`src/rtl/sr_pulse_sequencer_pkg.sv`:
```
// sr_seq_pkg -- shared types and helpers for sr_pulse_sequencer.
//   sr_state_t : sequencer FSM states (IDLE, ASSERT, RECOVER).
//   cnt_width  : width of the pulse/recovery down-counter.
package sr_seq_pkg;

  typedef enum logic [1:0] {
    IDLE    = 2'd0,
    ASSERT  = 2'd1,
    RECOVER = 2'd2
  } sr_state_t;

  // The counter must be able to hold the larger of the two window lengths.
  function automatic int cnt_width(input int pw, input int rec);
    int m;
    m = (pw > rec) ? pw : rec;
    if (m < 1) m = 1;
    return $clog2(m + 1);
  endfunction

endpackage

```
`src/rtl/sr_pulse_sequencer_if.sv`:
```
// sr_pulse_sequencer_if -- load-request handshake into the sequencer.
//   req_valid : request valid (master -> slave)
//   req_ready : sequencer can accept (slave -> master)
//   req_val   : value to force into the bank
//   req_mask  : 1 = force this bit, 0 = leave untouched
interface sr_pulse_sequencer_if #(
  parameter int WIDTH = 8
);
  logic             req_valid;
  logic             req_ready;
  logic [WIDTH-1:0] req_val;
  logic [WIDTH-1:0] req_mask;

  modport master (
    output req_valid,
    output req_val,
    output req_mask,
    input  req_ready
  );

  modport slave (
    input  req_valid,
    input  req_val,
    input  req_mask,
    output req_ready
  );
endinterface

```
`src/rtl/sr_pulse_sequencer.sv`:
```
// sr_pulse_sequencer -- drives the active-low async set/reset pins of a
// WIDTH-bit DFFSR bank. A masked load is forced through S_N/R_N for PW_CYC
// cycles, then the pins are released for REC_CYC cycles before bank
// clocking (o_clk_en) returns. Every output is a flop.
// Ports:
//   i_clk     : clock, rising edge
//   i_rst     : synchronous active-high reset
//   req_if    : request handshake (slave side: valid/val/mask in, ready out)
//   o_s_n     : active-low set, one bit per cell
//   o_r_n     : active-low reset, one bit per cell
//   o_clk_en  : bank capture enable, low during pulse and recovery
//   o_busy    : a sequence is in progress
//   o_done    : one-cycle pulse when a sequence completes
module sr_pulse_sequencer
  import sr_seq_pkg::*;
#(
  parameter int WIDTH   = 8,
  parameter int PW_CYC  = 2,
  parameter int REC_CYC = 1
) (
  input  logic                 i_clk,
  input  logic                 i_rst,
  sr_pulse_sequencer_if.slave  req_if,
  output logic [WIDTH-1:0]     o_s_n,
  output logic [WIDTH-1:0]     o_r_n,
  output logic                 o_clk_en,
  output logic                 o_busy,
  output logic                 o_done
);

  localparam int CW = cnt_width(PW_CYC, REC_CYC);

  localparam logic [1:0]    ST_IDLE    = IDLE;
  localparam logic [1:0]    ST_ASSERT  = ASSERT;
  localparam logic [1:0]    ST_RECOVER = RECOVER;

  localparam logic [CW-1:0] PW_LD  = CW'(PW_CYC - 1);
  localparam logic [CW-1:0] REC_LD = CW'(REC_CYC - 1);

  if (PW_CYC < 1 || REC_CYC < 1) begin : g_bad_param
    $error("sr_pulse_sequencer: PW_CYC and REC_CYC must both be >= 1");
  end

  logic [1:0]       r_state;
  logic [CW-1:0]    r_cnt;
  logic [WIDTH-1:0] r_val;
  logic [WIDTH-1:0] r_mask;
  logic [WIDTH-1:0] r_s_n;
  logic [WIDTH-1:0] r_r_n;
  logic             r_clk_en;
  logic             r_busy;
  logic             r_done;
  logic             r_ready;

  logic             w_accept;
  logic [1:0]       w_state_nx;
  logic [CW-1:0]    w_cnt_nx;
  logic             w_done_nx;
  logic [WIDTH-1:0] w_val_sel;
  logic [WIDTH-1:0] w_mask_sel;
  logic [WIDTH-1:0] w_s_n_nx;
  logic [WIDTH-1:0] w_r_n_nx;

  assign w_accept   = req_if.req_valid & r_ready;
  // Freshly accepted data is used directly so the pins assert in the first
  // cycle after the accept edge.
  assign w_val_sel  = w_accept ? req_if.req_val  : r_val;
  assign w_mask_sel = w_accept ? req_if.req_mask : r_mask;

  always_comb begin
    w_state_nx = r_state;
    w_cnt_nx   = r_cnt;
    w_done_nx  = 1'b0;
    case (r_state)
      ST_IDLE: begin
        if (w_accept) begin
          if (|req_if.req_mask) begin
            w_state_nx = ST_ASSERT;
            w_cnt_nx   = PW_LD;
          end else begin
            w_done_nx  = 1'b1;
          end
        end
      end
      ST_ASSERT: begin
        if (r_cnt == '0) begin
          w_state_nx = ST_RECOVER;
          w_cnt_nx   = REC_LD;
        end else begin
          w_cnt_nx   = r_cnt - CW'(1);
        end
      end
      ST_RECOVER: begin
        if (r_cnt == '0) begin
          w_state_nx = ST_IDLE;
          w_done_nx  = 1'b1;
        end else begin
          w_cnt_nx   = r_cnt - CW'(1);
        end
      end
      default: begin
        w_state_nx = ST_IDLE;
        w_cnt_nx   = '0;
      end
    endcase
  end

  // S and R are derived from disjoint halves of the mask, so a bit can never
  // have both pins low.
  always_comb begin
    w_s_n_nx = '1;
    w_r_n_nx = '1;
    if (w_state_nx == ST_ASSERT) begin
      w_s_n_nx = ~(w_mask_sel & w_val_sel);
      w_r_n_nx = ~(w_mask_sel & ~w_val_sel);
    end
  end

  // Control and output registers.
  always_ff @(posedge i_clk) begin
    if (i_rst) begin
      r_state  <= ST_IDLE;
      r_cnt    <= '0;
      r_s_n    <= '1;
      r_r_n    <= '1;
      r_clk_en <= 1'b1;
      r_busy   <= 1'b0;
      r_done   <= 1'b0;
      r_ready  <= 1'b1;
    end else begin
      r_state  <= w_state_nx;
      r_cnt    <= w_cnt_nx;
      r_s_n    <= w_s_n_nx;
      r_r_n    <= w_r_n_nx;
      r_clk_en <= (w_state_nx == ST_IDLE);
      r_busy   <= (w_state_nx != ST_IDLE);
      r_done   <= w_done_nx;
      r_ready  <= (w_state_nx == ST_IDLE);
    end
  end

  // Request data capture.
  always_ff @(posedge i_clk) begin
    if (w_accept) begin
      r_val  <= req_if.req_val;
      r_mask <= req_if.req_mask;
    end
  end

  assign req_if.req_ready = r_ready;
  assign o_s_n            = r_s_n;
  assign o_r_n            = r_r_n;
  assign o_clk_en         = r_clk_en;
  assign o_busy           = r_busy;
  assign o_done           = r_done;

endmodule
```
`src/flat_wrapper.sv`:
```
// flat-port wrapper written by rule: the top's interface ports become plain ports
module sr_pulse_sequencer_flat import sr_seq_pkg::*;
#(
  parameter int WIDTH   = 8,
  parameter int PW_CYC  = 2,
  parameter int REC_CYC = 1
)
  (i_clk, i_rst, o_s_n, o_r_n, o_clk_en, o_busy, o_done, req_if_req_valid, req_if_req_val, req_if_req_mask, req_if_req_ready);
  sr_pulse_sequencer_if #(.WIDTH(WIDTH)) req_if_i ();
  input  logic i_clk;
  input  logic i_rst;
  output logic [WIDTH-1:0] o_s_n;
  output logic [WIDTH-1:0] o_r_n;
  output logic o_clk_en;
  output logic o_busy;
  output logic o_done;
  input wire logic [$bits(req_if_i.req_valid)-1:0] req_if_req_valid;
  input wire logic [$bits(req_if_i.req_val)-1:0] req_if_req_val;
  input wire logic [$bits(req_if_i.req_mask)-1:0] req_if_req_mask;
  output wire logic [$bits(req_if_i.req_ready)-1:0] req_if_req_ready;
  assign req_if_i.req_valid = req_if_req_valid;
  assign req_if_i.req_val = req_if_req_val;
  assign req_if_i.req_mask = req_if_req_mask;
  assign req_if_req_ready = req_if_i.req_ready;
  sr_pulse_sequencer #(.WIDTH(WIDTH), .PW_CYC(PW_CYC), .REC_CYC(REC_CYC)) u_core (.i_clk(i_clk), .i_rst(i_rst), .req_if(req_if_i), .o_s_n(o_s_n), .o_r_n(o_r_n), .o_clk_en(o_clk_en), .o_busy(o_busy), .o_done(o_done));
endmodule
```
`config.mk`:
```
export PLATFORM = ihp-sg13g2
export DESIGN_NAME = sr_pulse_sequencer_flat
export DESIGN_NICKNAME = d
export VERILOG_FILES = /design/src/rtl/sr_pulse_sequencer_pkg.sv /design/src/rtl/sr_pulse_sequencer_if.sv /design/src/rtl/sr_pulse_sequencer.sv /design/src/flat_wrapper.sv
export SDC_FILE = /design/constraint.sdc
export NUM_CORES = 1
export LEC_CHECK = 0
export ABC_AREA = 1
export BUFFER_PORTS_ARGS = -buffer_cell sg13g2_buf_2
export CAP_MARGIN = 40
export CORE_MARGIN = 20
export CORE_UTILIZATION = 53
export DETAILED_ROUTE_END_ITERATION = 12
export GPL_ROUTABILITY_DRIVEN = 1
export GPL_TIMING_DRIVEN = 0
export PLACE_DENSITY = 0.92
export SLEW_MARGIN = 20
export SYNTH_ARGS = -nofsm -noshare
export SYNTH_HDL_FRONTEND = slang
export SYNTH_SLANG_ARGS = --single-unit
```
`constraint.sdc`:
```
create_clock -name i_clk -period 1.14 [get_ports i_clk]
set_input_delay 0.171 -clock i_clk [delete_from_list [all_inputs] [get_ports i_clk]]
set_output_delay 0.171 -clock i_clk [all_outputs]
set_load 0.005 [all_outputs]
```
==> summary.md, run 1 <==
| Metric | Value |
|---|---|
| CP delay by family, top | `buffers and inverters` |
| CTS Buffer Depth | `2` |
| Fin Hold WS | `roughly 0.09 ns` |
| Worst Reg-to-Reg Cells | `10` |
| Worst path cell trace | `nor2_2, inv_2, nor2_2, inv_1, o21ai_1, buf_4, buf_16, buf_16, buf_16, nand4_1` |
| Power per cell area | `1020 nW/um^2` |
| Outcome | `finished, violations left` |
| Hold Buf Count CTS | `0` |
| Dpl hpwl | `4320 um` |
| Critical path launch point type | `flop` |
| Die X | `about 110 um` |
| Hold Crit Class | `input port to flop` |
| DP Cell Count | `247` |
| Library cells used by synthesis | `19` |
| CP max stage cell | `dfrbpq_2` |
| Wl on Metal2 | `3640 um` |
| Total track usage | `6.39%` |
| Initial core utilization | `58.2%` |
| Max-Cap Viols | `0` |
| Flop-to-flop setup slack | `-0.02 ns` |
| P_leak | `~100 nW` |
| Clock slew at reported path FFs | `0.04 ns` |
| Post-synthesis sequential area ratio | `65.3%` |
| Main synth FF type | `dfrbpq_1` |
| Yosys top cell area share | `65.3%` |
| # diodes | `0` |
| Sink Count | `39` |
| CP endpoint kind | `flop` |
| Via Count | `1485` |
| Max Fanout on Critical Path | `8` |
| TritonCTS Buffers | `9` |
| Synth Register Bits | `39` |
| Skew final | `slightly below 0.004 ns` |
| Uppermost layer routed | `Metal4` |
| Crit. Startpoint | `u_core.r_state[1]$_SDFF_PP0_` |
| GP Congestion | `0.493` |
| Max stage delay on crit path | `around 0.2 ns` |
| Core Area | `between 5000 and 6000 sq um` |
| Count leader, synth | `dfrbpq_1` |
| # Taps | `0` |
| Synthesis warning total | `1` |
| Filler-free cell count of the finished design | `265` |
| Top post-synthesis cells by area | `dfrbpq_1 65%, inv_1 6.0%, nand4_1 6.0%` |
| Initial antenna violation count | `0` |
| Clock latency on the worst-skew pair | `approximately 0.22 ns` |
| Initial drt markers | `165` |
| Final Util | `between 70 and 80%` |
| Max-fanout violation count | `0` |
| First-pass GRT wire length | `8650 um` |
| Slew Limit Fails | `0` |
| Failing checks | `setup timing` |
| Maximum VDD drop | `0.00837 V` |
| Synth top cells by count | `39 x dfrbpq_1, 32 x inv_1, 16 x nand4_1` |
| Pin count of the biggest net entering global routing | `9` |
| Tcrit/Tclk final | `101%` |
| Min Tclk post-route | `about 1.2 ns` |
| Worst path most repeated cell | `buf_16` |
| Total congestion overflow | `0` |
| Vias/cell | `5.60` |
| Wire length per cell | `between 20 and 30 um` |
| RSZ-0062 raised after global routing | `yes` |
| WS Path Type | `flop to flop` |
| Die Ht | `roughly 110 um` |
| CTS tree | `done` |
| Final setup viols | `5` |
| Post-route worst setup slack | `-0.0164 ns` |
| Worst setup path endpoint | `u_core.o_r_n[1]$_SDFF_PP1_` |
| Hold Vio Cnt, Final | `0` |
| Mapped Avg Cell Area | `approximately 18 sq um` |
| Remaining DRCs | `0` |
| # IOs | `39` |
| Metal3 routed WL | `2540 um` |
| Reg-to-reg startpoint | `u_core.r_state[1]$_SDFF_PP0_` |
| Rows | `18` |
| Die ar. | `13100 sq um` |
| CP Data Required Time | `1.22 ns` |
| Htree depth | `3` |
| Wire length on Metal4 | `roughly 700 um` |
| DRT Wirelength | `between 6000 and 7000 um` |
| Synthesized instance count | `164` |
| Fmax | `865 MHz` |
| Least-Margin Pin Slew | `0.192 ns` |
| Clk root buf | `buf_4` |
| Slew headroom | `92.4%` |
| Layout cell share with drive strength beyond 1 | `between 20% and 30%` |
| End of the worst register-to-register path | `u_core.o_r_n[1]$_SDFF_PP1_` |
| Vias in the first global route | `~1.3k` |
| Setup_tns | `-0.0373 ns` |
| CP arrival | `1.23 ns` |
| Stages on worst setup path | `10` |
| Buffer and inverter count on the worst path | `6` |
| IO Port Bufs | `38` |
| Final net count | `about 290` |
| Drt first pass iters | `4` |
| Cell taking the most area after synthesis | `dfrbpq_1` |
| Routed Antenna Nets | `0` |
| Synthesized area | `2930 sq um` |
| Area Overhead vs Synth | `34.8%` |
cells in the final DEF, fill, tap and decap left out, drive strengths merged:
cell / count
nand4: 16
a21o: 1
nand2b: 8
o21ai: 9
inv: 33
nand3: 4
a21oi: 12
a22oi: 1
nand2: 16
nor2: 15
dfrbpq: 39
buf: 69
or2: 1
tiehi: 39
and2: 2
power breakdown:
| part | switching, mW | internal, mW |
|---|---|---|
| combinational | 0.581 | 0.530 |
| clock | 0.304 | 0.292 |
| sequential | 0.0870 | 2.23 |
| total | 0.972 | 3.05 |
state kept, by name, indices dropped and copies added (netlist names):
signal / cells
u_core.o_clk_en: 1
u_core.r_val: 8
u_core.r_cnt: 2
u_core.r_state: 2
u_core.r_mask: 8
u_core.o_s_n: 8
u_core.o_done: 1
u_core.o_busy: 1
u_core.o_r_n: 8
how the worst min path moves through the flow:
stage                                   from                           end  depth (start not counted)
global route                           i_rst  u_core.r_cnt[0]$_SDFFE_PP0P_                          2
finish                                 i_rst  u_core.r_cnt[0]$_SDFFE_PP0P_                          2
floorplan                              i_rst      u_core.o_done$_SDFF_PP0_                          1
CTS                                    i_rst      u_core.o_done$_SDFF_PP0_                          2
detailed placement  u_core.r_mask[6]$_DFF_P_      u_core.r_mask[6]$_DFF_P_                          2
global placement    u_core.r_mask[4]$_DFF_P_      u_core.r_mask[4]$_DFF_P_                          2
final cells by class:
class                   instances  area [sq um]
flip-flops and latches         39          1910
plain buffers                   7          98.0
repair buffers                 53           570
fillers                       198          1090
tie cells                      39           283
clock buffers                   9           131
clock inverters                 1          5.44
inverters                      32           176
multi-input cells              85           767
kinds of logic (layout without fill, tap and decap cells):
group,after synthesis,in the layout,synth area share (%)
DFF,39,39,65.3
AOI/OAI and AO/OA,23,23,7.31
and+or+nand+nor,62,62,18.7
other,1,39,0.248
buffers and inverters,39,102,8.49
metal layers:
layer,GRT usage [%],up-vias
Metal1,-,718
Metal2,18.1,664
Metal3,8.46,103
Metal4,0.300,0
Metal5,0,-
timing repair:
action	in CTS	in global routing
setup buffers	2	6
setup endpoints to repair	14	17
pin swaps	2	4
gates resized for setup	9	13
through the flow:
stage	total power [mW]	worst slack (ns)	instance area [sq um]
finish	4.02	-0.0164	3940
global route	4.19	-0.0915	3940
CTS	3.73	-0.00537	3780
detailed placement	3.09	-0.336	3600
global placement	3.00	0.124	3550
floorplan	2.80	0.247	3200
No activity file was read; power rests on OpenSTA's default activity.
==> run 2, diff against run 1 <==
--- a/config.mk
+++ b/config.mk
@@ -10,10 +10,11 @@
 export CAP_MARGIN = 40
 export CORE_MARGIN = 20
 export CORE_UTILIZATION = 53
+export CTS_CLUSTER_SIZE = 6
 export DETAILED_ROUTE_END_ITERATION = 12
 export GPL_ROUTABILITY_DRIVEN = 1
 export GPL_TIMING_DRIVEN = 0
-export PLACE_DENSITY = 0.92
+export PLACE_DENSITY_LB_ADDON = 0.3
 export SLEW_MARGIN = 20
 export SYNTH_ARGS = -nofsm -noshare
 export SYNTH_HDL_FRONTEND = slang
==> summary.md, run 2 (synthesis gave the netlist of run 1 again) <==
| Metric | Value |
|---|---|
| WS Path Type | `flop to flop` |
| Vias/cell | `5.02` |
| Pre-CTS setup slack | `-0.300 ns` |
| Int Pwr | `2.89 mW` |
| Remaining DRCs | `0` |
| Critical path launch point type | `flop` |
| Htree depth | `3` |
| Area Overhead vs Synth | `30.5%` |
| Total congestion overflow | `0` |
| Storage cell area | `approximately 1900 sq um` |
| Via Count | `1315` |
| Drt first pass iters | `4` |
| Initial drt markers | `119` |
| Psw | `858 uW` |
| Final net count | `roughly 280` |
| Vias in the first global route | `1276` |
| Wl on Metal2 | `3210 um` |
| Skew final | `0.00682 ns` |
| Min Tclk post-route | `1.10 ns` |
| Wire length per cell | `21.4 um` |
| CP endpoint kind | `flop` |
| Clock slew at reported path FFs | `0.04 ns` |
| Overall power | `between 3 and 4 mW` |
| Initial core utilization | `58.2%` |
| Clock latency on the worst-skew pair | `around 0.22 ns` |
| Core Area | `5030 sq um` |
| Routed Antenna Nets | `0` |
| P_leak | `slightly below 100 nW` |
| Multi-input combinational cell area | `767 sq um` |
| Clk root buf | `buf_4` |
| Metal3 routed WL | `2180 um` |
| Hold Crit Class | `input port to flop` |
| CP arrival | `roughly 1.2 ns` |
| Max-Cap Viols | `0` |
| Fillers | `223` |
| Tcrit/Tclk final | `slightly below 100%` |
| CTS tree | `done` |
| GP Congestion | `0.507` |
| Slew Limit Fails | `0` |
| Die ar. | `13100 sq um` |
| # diodes | `0` |
| Pin count of the biggest net entering global routing | `9` |
| Outcome | `completed` |
| Fmax | `about 900 MHz` |
| Die Ht | `between 100 and 150 um` |
| # IOs | `39` |
| Commonest non-fill, non-tap cell in the layout | `buf_2` |
| Sink Count | `39` |
| Wire length on Metal4 | `204 um` |
| Rows | `18` |
| Reg power frac | `61.3%` |
| Maximum VDD drop | `0.00962 V` |
| Die X | `114 um` |
| Hold Vio Cnt, Final | `0` |
| Most frequent cells in the layout | `42 x buf_2, 39 x tiehi, 37 x dfrbpq_1` |
| Final setup viols | `0` |
| CTS Buffer Depth | `2` |
| Max-fanout violation count | `0` |
| Power per cell area | `983 nW/um^2` |
| IO Port Bufs | `38` |
| Slew headroom | `92.7%` |
| Layout cell share with drive strength beyond 1 | `24.0%` |
| Least-Margin Pin Slew | `0.184 ns` |
| First-pass GRT wire length | `8020 um` |
| Post-route worst setup slack | `about 0.043 ns` |
| Total track usage | `5.91%` |
| Hold Buf Count CTS | `0` |
| Switch share | `a little under a quarter` |
| # Taps | `0` |
| Initial antenna violation count | `0` |
| DRT Wirelength | `5600 um` |
| Combinational share of power | `about 23%` |
| CP Data Required Time | `1.22 ns` |
| Power share of the clock group | `15.6%` |
| TritonCTS Buffers | `9` |
| Dpl hpwl | `~4100 um` |
| Max Fanout on Critical Path | `8` |
-- run 2: changes by cell type in the layout (fill, tap and decap cells not counted) --
| cell | previous run | this run |
|---|---|---|
| buf_16 | 3 | 0 |
| buf_1 | 12 | 10 |
| buf_2 | 40 | 42 |
| buf_4 | 13 | 12 |
| buf_8 | 1 | 2 |
| inv_1 | 32 | 33 |
| inv_2 | 1 | 0 |
-- run 2: worst max-delay path, cell delays in order (launching register included) --
cell and delay [ns]:
dfrbpq_1 0.22, nand2_2 0.08, buf_2 0.12, buf_1 0.12, buf_4 0.12, nor2_1 0.08, a21oi_1 0.06, inv_1 0.07
nand4_1 0.10
-- run 2: power groups by stage --
stage	registers, mW	clock network [mW]	logic [mW]
finish	2.30	0.584	0.870
floorplan	2.30	0	0.501
CTS	2.30	0.592	0.798
global placement	2.30	0	0.708
global route	2.32	0.643	0.959
detailed placement	2.31	0	0.762
-- run 2: area by class of cell --
type,count,share of cell area (%)
inverter,32,4.56
tie,39,7.41
sequential,39,50.1
multi-input combinational,85,20.1
clock inverter,1,0.143
clock buffer,9,3.42
timing repair buffer,51,12.6
buffer,6,1.62
-- run 2: final timing paths --
path,from,to,slack (ns),cells past startpoint
setup reg to reg,u_core.o_clk_en$_SDFF_PP1_,u_core.o_r_n[7]$_SDFF_PP1_,0.04,8
hold / removal,i_rst,u_core.r_cnt[1]$_SDFFE_PP0P_,0.09,2
setup / recovery,u_core.o_clk_en$_SDFF_PP1_,u_core.o_r_n[7]$_SDFF_PP1_,0.04,8
hold reg to reg,u_core.r_mask[6]$_DFF_P_,u_core.r_mask[6]$_DFF_P_,0.32,2
-- run 2: what timing repair did --
action	in CTS	in global routing
endpoints found under the setup margin	14	15
resized for setup	8	8
setup buffers	3	3
pin swaps	2	4
-- run 2: metal layers --
| layer | up-vias | track usage (%) | share of wire, % |
|---|---|---|---|
| Metal1 | 714 | - | - |
| Metal2 | 551 | 16.0 | 57 |
| Metal3 | 50 | 8.57 | 39 |
| Metal4 | 0 | 0 | 3.6 |
| Metal5 | - | 0 | 0 |
-- run 2: stage by stage --
step / hold WS, ns / TNS [ns] / cells / instance area (sq um) / util (%)
global placement: 0.303 / 0 / 240 / 3550 / 70.5
floorplan: 0.224 / 0 / 202 / 3200 / -
finish: 0.0919 / 0 / 262 / 3820 / 75.9
global route: 0.0693 / -0.176 / 262 / 3820 / 75.9
detailed placement: 0.308 / -2.37 / 247 / 3600 / 71.5
CTS: 0.0843 / 0 / 259 / 3770 / 74.9
==> run 3, diff against run 2 <==
--- a/config.mk
+++ b/config.mk
@@ -14,6 +14,7 @@
 export DETAILED_ROUTE_END_ITERATION = 12
 export GPL_ROUTABILITY_DRIVEN = 1
 export GPL_TIMING_DRIVEN = 0
+export MAX_ROUTING_LAYER = Metal4
 export PLACE_DENSITY_LB_ADDON = 0.3
 export SLEW_MARGIN = 20
 export SYNTH_ARGS = -nofsm -noshare
==> constraint.sdc (replaced) <==
create_clock -name i_clk -period 1.14 [get_ports i_clk]
set_input_delay 0.057 -clock i_clk [delete_from_list [all_inputs] [get_ports i_clk]]
set_output_delay 0.057 -clock i_clk [all_outputs]
set_load 0.005 [all_outputs]
==> summary.md, run 3 (synthesis gave the netlist of run 1 again) <==
| Metric | Value |
|---|---|
| Power per cell area | `978 nW/um^2` |
| Design Area, Final | `3840 sq um` |
| Maximum VDD drop | `0.00959 V` |
| CP Data Required Time | `1.22 ns` |
| CP endpoint kind | `flop` |
| Pre-CTS setup slack | `-0.296 ns` |
| Die ar. | `13100 sq um` |
| Least-Margin Pin Slew | `0.179 ns` |
| GRT Max-Usage Layer | `Metal2` |
| Total track usage | `8.33%` |
| Drt first pass iters | `4` |
| Worst Reg-to-Reg Cells | `8` |
| Vias in the first global route | `1291` |
| Switch share | `22.8%` |
| Routed Antenna Nets | `0` |
| # diodes | `0` |
| WS Path Type | `flop to flop` |
| Psw | `854 uW` |
| Min Tclk post-route | `1.08 ns` |
| Post-route worst setup slack | `0.0592 ns` |
| Overall power | `3.75 mW` |
| Die X | `114 um` |
| Hold endpoint | `u_core.r_val[1]$_DFF_P_` |
| Final net count | `~280` |
| Initial antenna violation count | `0` |
| Layout cell share with drive strength beyond 1 | `24.0%` |
| GR Util Metal4 | `0%` |
| # Taps | `0` |
| DRT Wirelength | `5660 um` |
| Reg power frac | `61.2%` |
| GRT Metal3 Usage | `8.43%` |
| Core Area | `5030 sq um` |
| Slew headroom | `slightly above 90%` |
| Clock slew at reported path FFs | `0.04 ns` |
| Area Overhead vs Synth | `31.1%` |
| Int Pwr | `slightly below 3 mW` |
| Hold Crit Start | `req_if_req_val[1]` |
| Power share of the clock group | `15.5%` |
| Pin count of the biggest net entering global routing | `9` |
| CTS Buffer Depth | `2` |
| Reg-to-reg startpoint | `u_core.o_clk_en$_SDFF_PP1_` |
| Commonest non-fill, non-tap cell in the layout | `buf_2` |
| Die Ht | `between 100 and 150 um` |
| Dpl hpwl | `between 4000 and 5000 um` |
| Tcrit/Tclk final | `between 90% and 100%` |
| Metal3 routed WL | `2210 um` |
| Most frequent cells in the layout | `42 x buf_2, 39 x tiehi, 37 x dfrbpq_1` |
| CTS tree | `done` |
| Via Count | `about 1.3k` |
| Hold Crit Class | `input port to flop` |
| Rows | `18` |
| Metal2 Use GR | `about 17%` |
| Slew Limit Fails | `0` |
| Combinational share of power | `a little under a quarter` |
| Initial core utilization | `58.2%` |
| Final setup viols | `0` |
| Setup_tns | `0 ns` |
| # IOs | `39` |
| P_leak | `98.1 nW` |
| Skew final | `0.00690 ns` |
| CP arrival | `about 1.2 ns` |
| Fmax | `925 MHz` |
| IO Port Bufs | `38` |
| Placed cell areas | `3600 sq um` |
| Htree depth | `3` |
| First-pass GRT wire length | `8140 um` |
| Clk root buf | `buf_4` |
| End of the worst register-to-register path | `u_core.o_r_n[7]$_SDFF_PP1_` |
| Wl on Metal2 | `3110 um` |
| Hold Vio Cnt, Final | `0` |
| Remaining DRCs | `0` |
| Total congestion overflow | `0` |
| Max-fanout violation count | `0` |
| Vias/cell | `~5` |
| Wire length per cell | `21.5 um` |
| Max-Cap Viols | `0` |
| TritonCTS Buffers | `9` |
| Initial drt markers | `between 100 and 150` |
| Outcome | `completed` |
| Flop-to-flop setup slack | `~0.059 ns` |
| GP Congestion | `0.628` |
| Max Fanout on Critical Path | `8` |
| Wire length on Metal4 | `roughly 330 um` |
| Sink Count | `39` |
| Hold path depth | `3` |
| Critical path launch point type | `flop` |
| Clock latency on the worst-skew pair | `0.22 ns` |
run 3: changes by cell type in the layout (fill, tap and decap cells not counted), sizes merged:
cell / delta
dlygate4sd3: +1
run 3: worst max-delay path: stages, from the launching register on:
cell      delay, ns
dfrbpq_1       0.21
nand2_2        0.07
buf_2          0.12
buf_1          0.12
buf_4          0.12
nor2_1         0.08
a21oi_1        0.06
inv_1          0.07
nand4_1        0.10
run 3: worst max-delay path by stage:
stage,startpoint,endpoint,slack (ns),cells after the start
global placement,u_core.r_state[1]$_SDFF_PP0_,u_core.o_r_n[0]$_SDFF_PP1_,0.14,8
floorplan,u_core.r_state[1]$_SDFF_PP0_,u_core.o_r_n[0]$_SDFF_PP1_,0.25,8
finish,u_core.o_clk_en$_SDFF_PP1_,u_core.o_r_n[7]$_SDFF_PP1_,0.06,8
CTS,u_core.r_state[1]$_SDFF_PP0_,u_core.o_r_n[0]$_SDFF_PP1_,0.01,9
detailed placement,u_core.o_clk_en$_SDFF_PP1_,u_core.o_r_n[5]$_SDFF_PP1_,-0.30,9
global route,u_core.o_clk_en$_SDFF_PP1_,u_core.o_r_n[7]$_SDFF_PP1_,-0.07,8
run 3: cell type report:
| cell class | instances | area (sq um) |
|---|---|---|
| flip-flops and latches | 39 | 1910 |
| fillers | 223 | 1190 |
| clock buffers | 9 | 131 |
| tie cells | 39 | 283 |
| inverters | 32 | 174 |
| multi-input cells | 85 | 767 |
| plain buffers | 6 | 61.7 |
| clock inverters | 1 | 5.44 |
| repair buffers | 52 | 499 |
run 3: power groups by stage:
stage	clock network (mW)	registers, mW	logic [mW]
finish	0.580	2.30	0.874
floorplan	0	2.30	0.501
detailed placement	0	2.31	0.762
global placement	0	2.30	0.708
CTS	0.592	2.30	0.800
global route	0.643	2.32	0.965
run 3: metrics by stage:
step | hold slack, ns | instances | utilization (%)
final | 0.0741 | 263 | 76.3
after global routing | 0.0643 | 263 | 76.3
after CTS | 0.0663 | 260 | 75.2
after detailed placement | 0.200 | 247 | 71.5
after global placement | 0.196 | 240 | 70.5
after floorplan | 0.110 | 202 | -
run 3: what timing repair did:
item,CTS,global route
endpoints found under the hold margin,3,0
endpoints found under the setup margin,14,15
hold buffers,1,0
pin swaps,2,4
gates resized for setup,8,8
setup buffers,3,3
run 3: routing by layer:
metal / vias up / share of wire [%]
Metal1: 714 / -
Metal3: 42 / 39
Metal4: 0 / 5.8
Metal5: - / 0
Metal2: 565 / 55
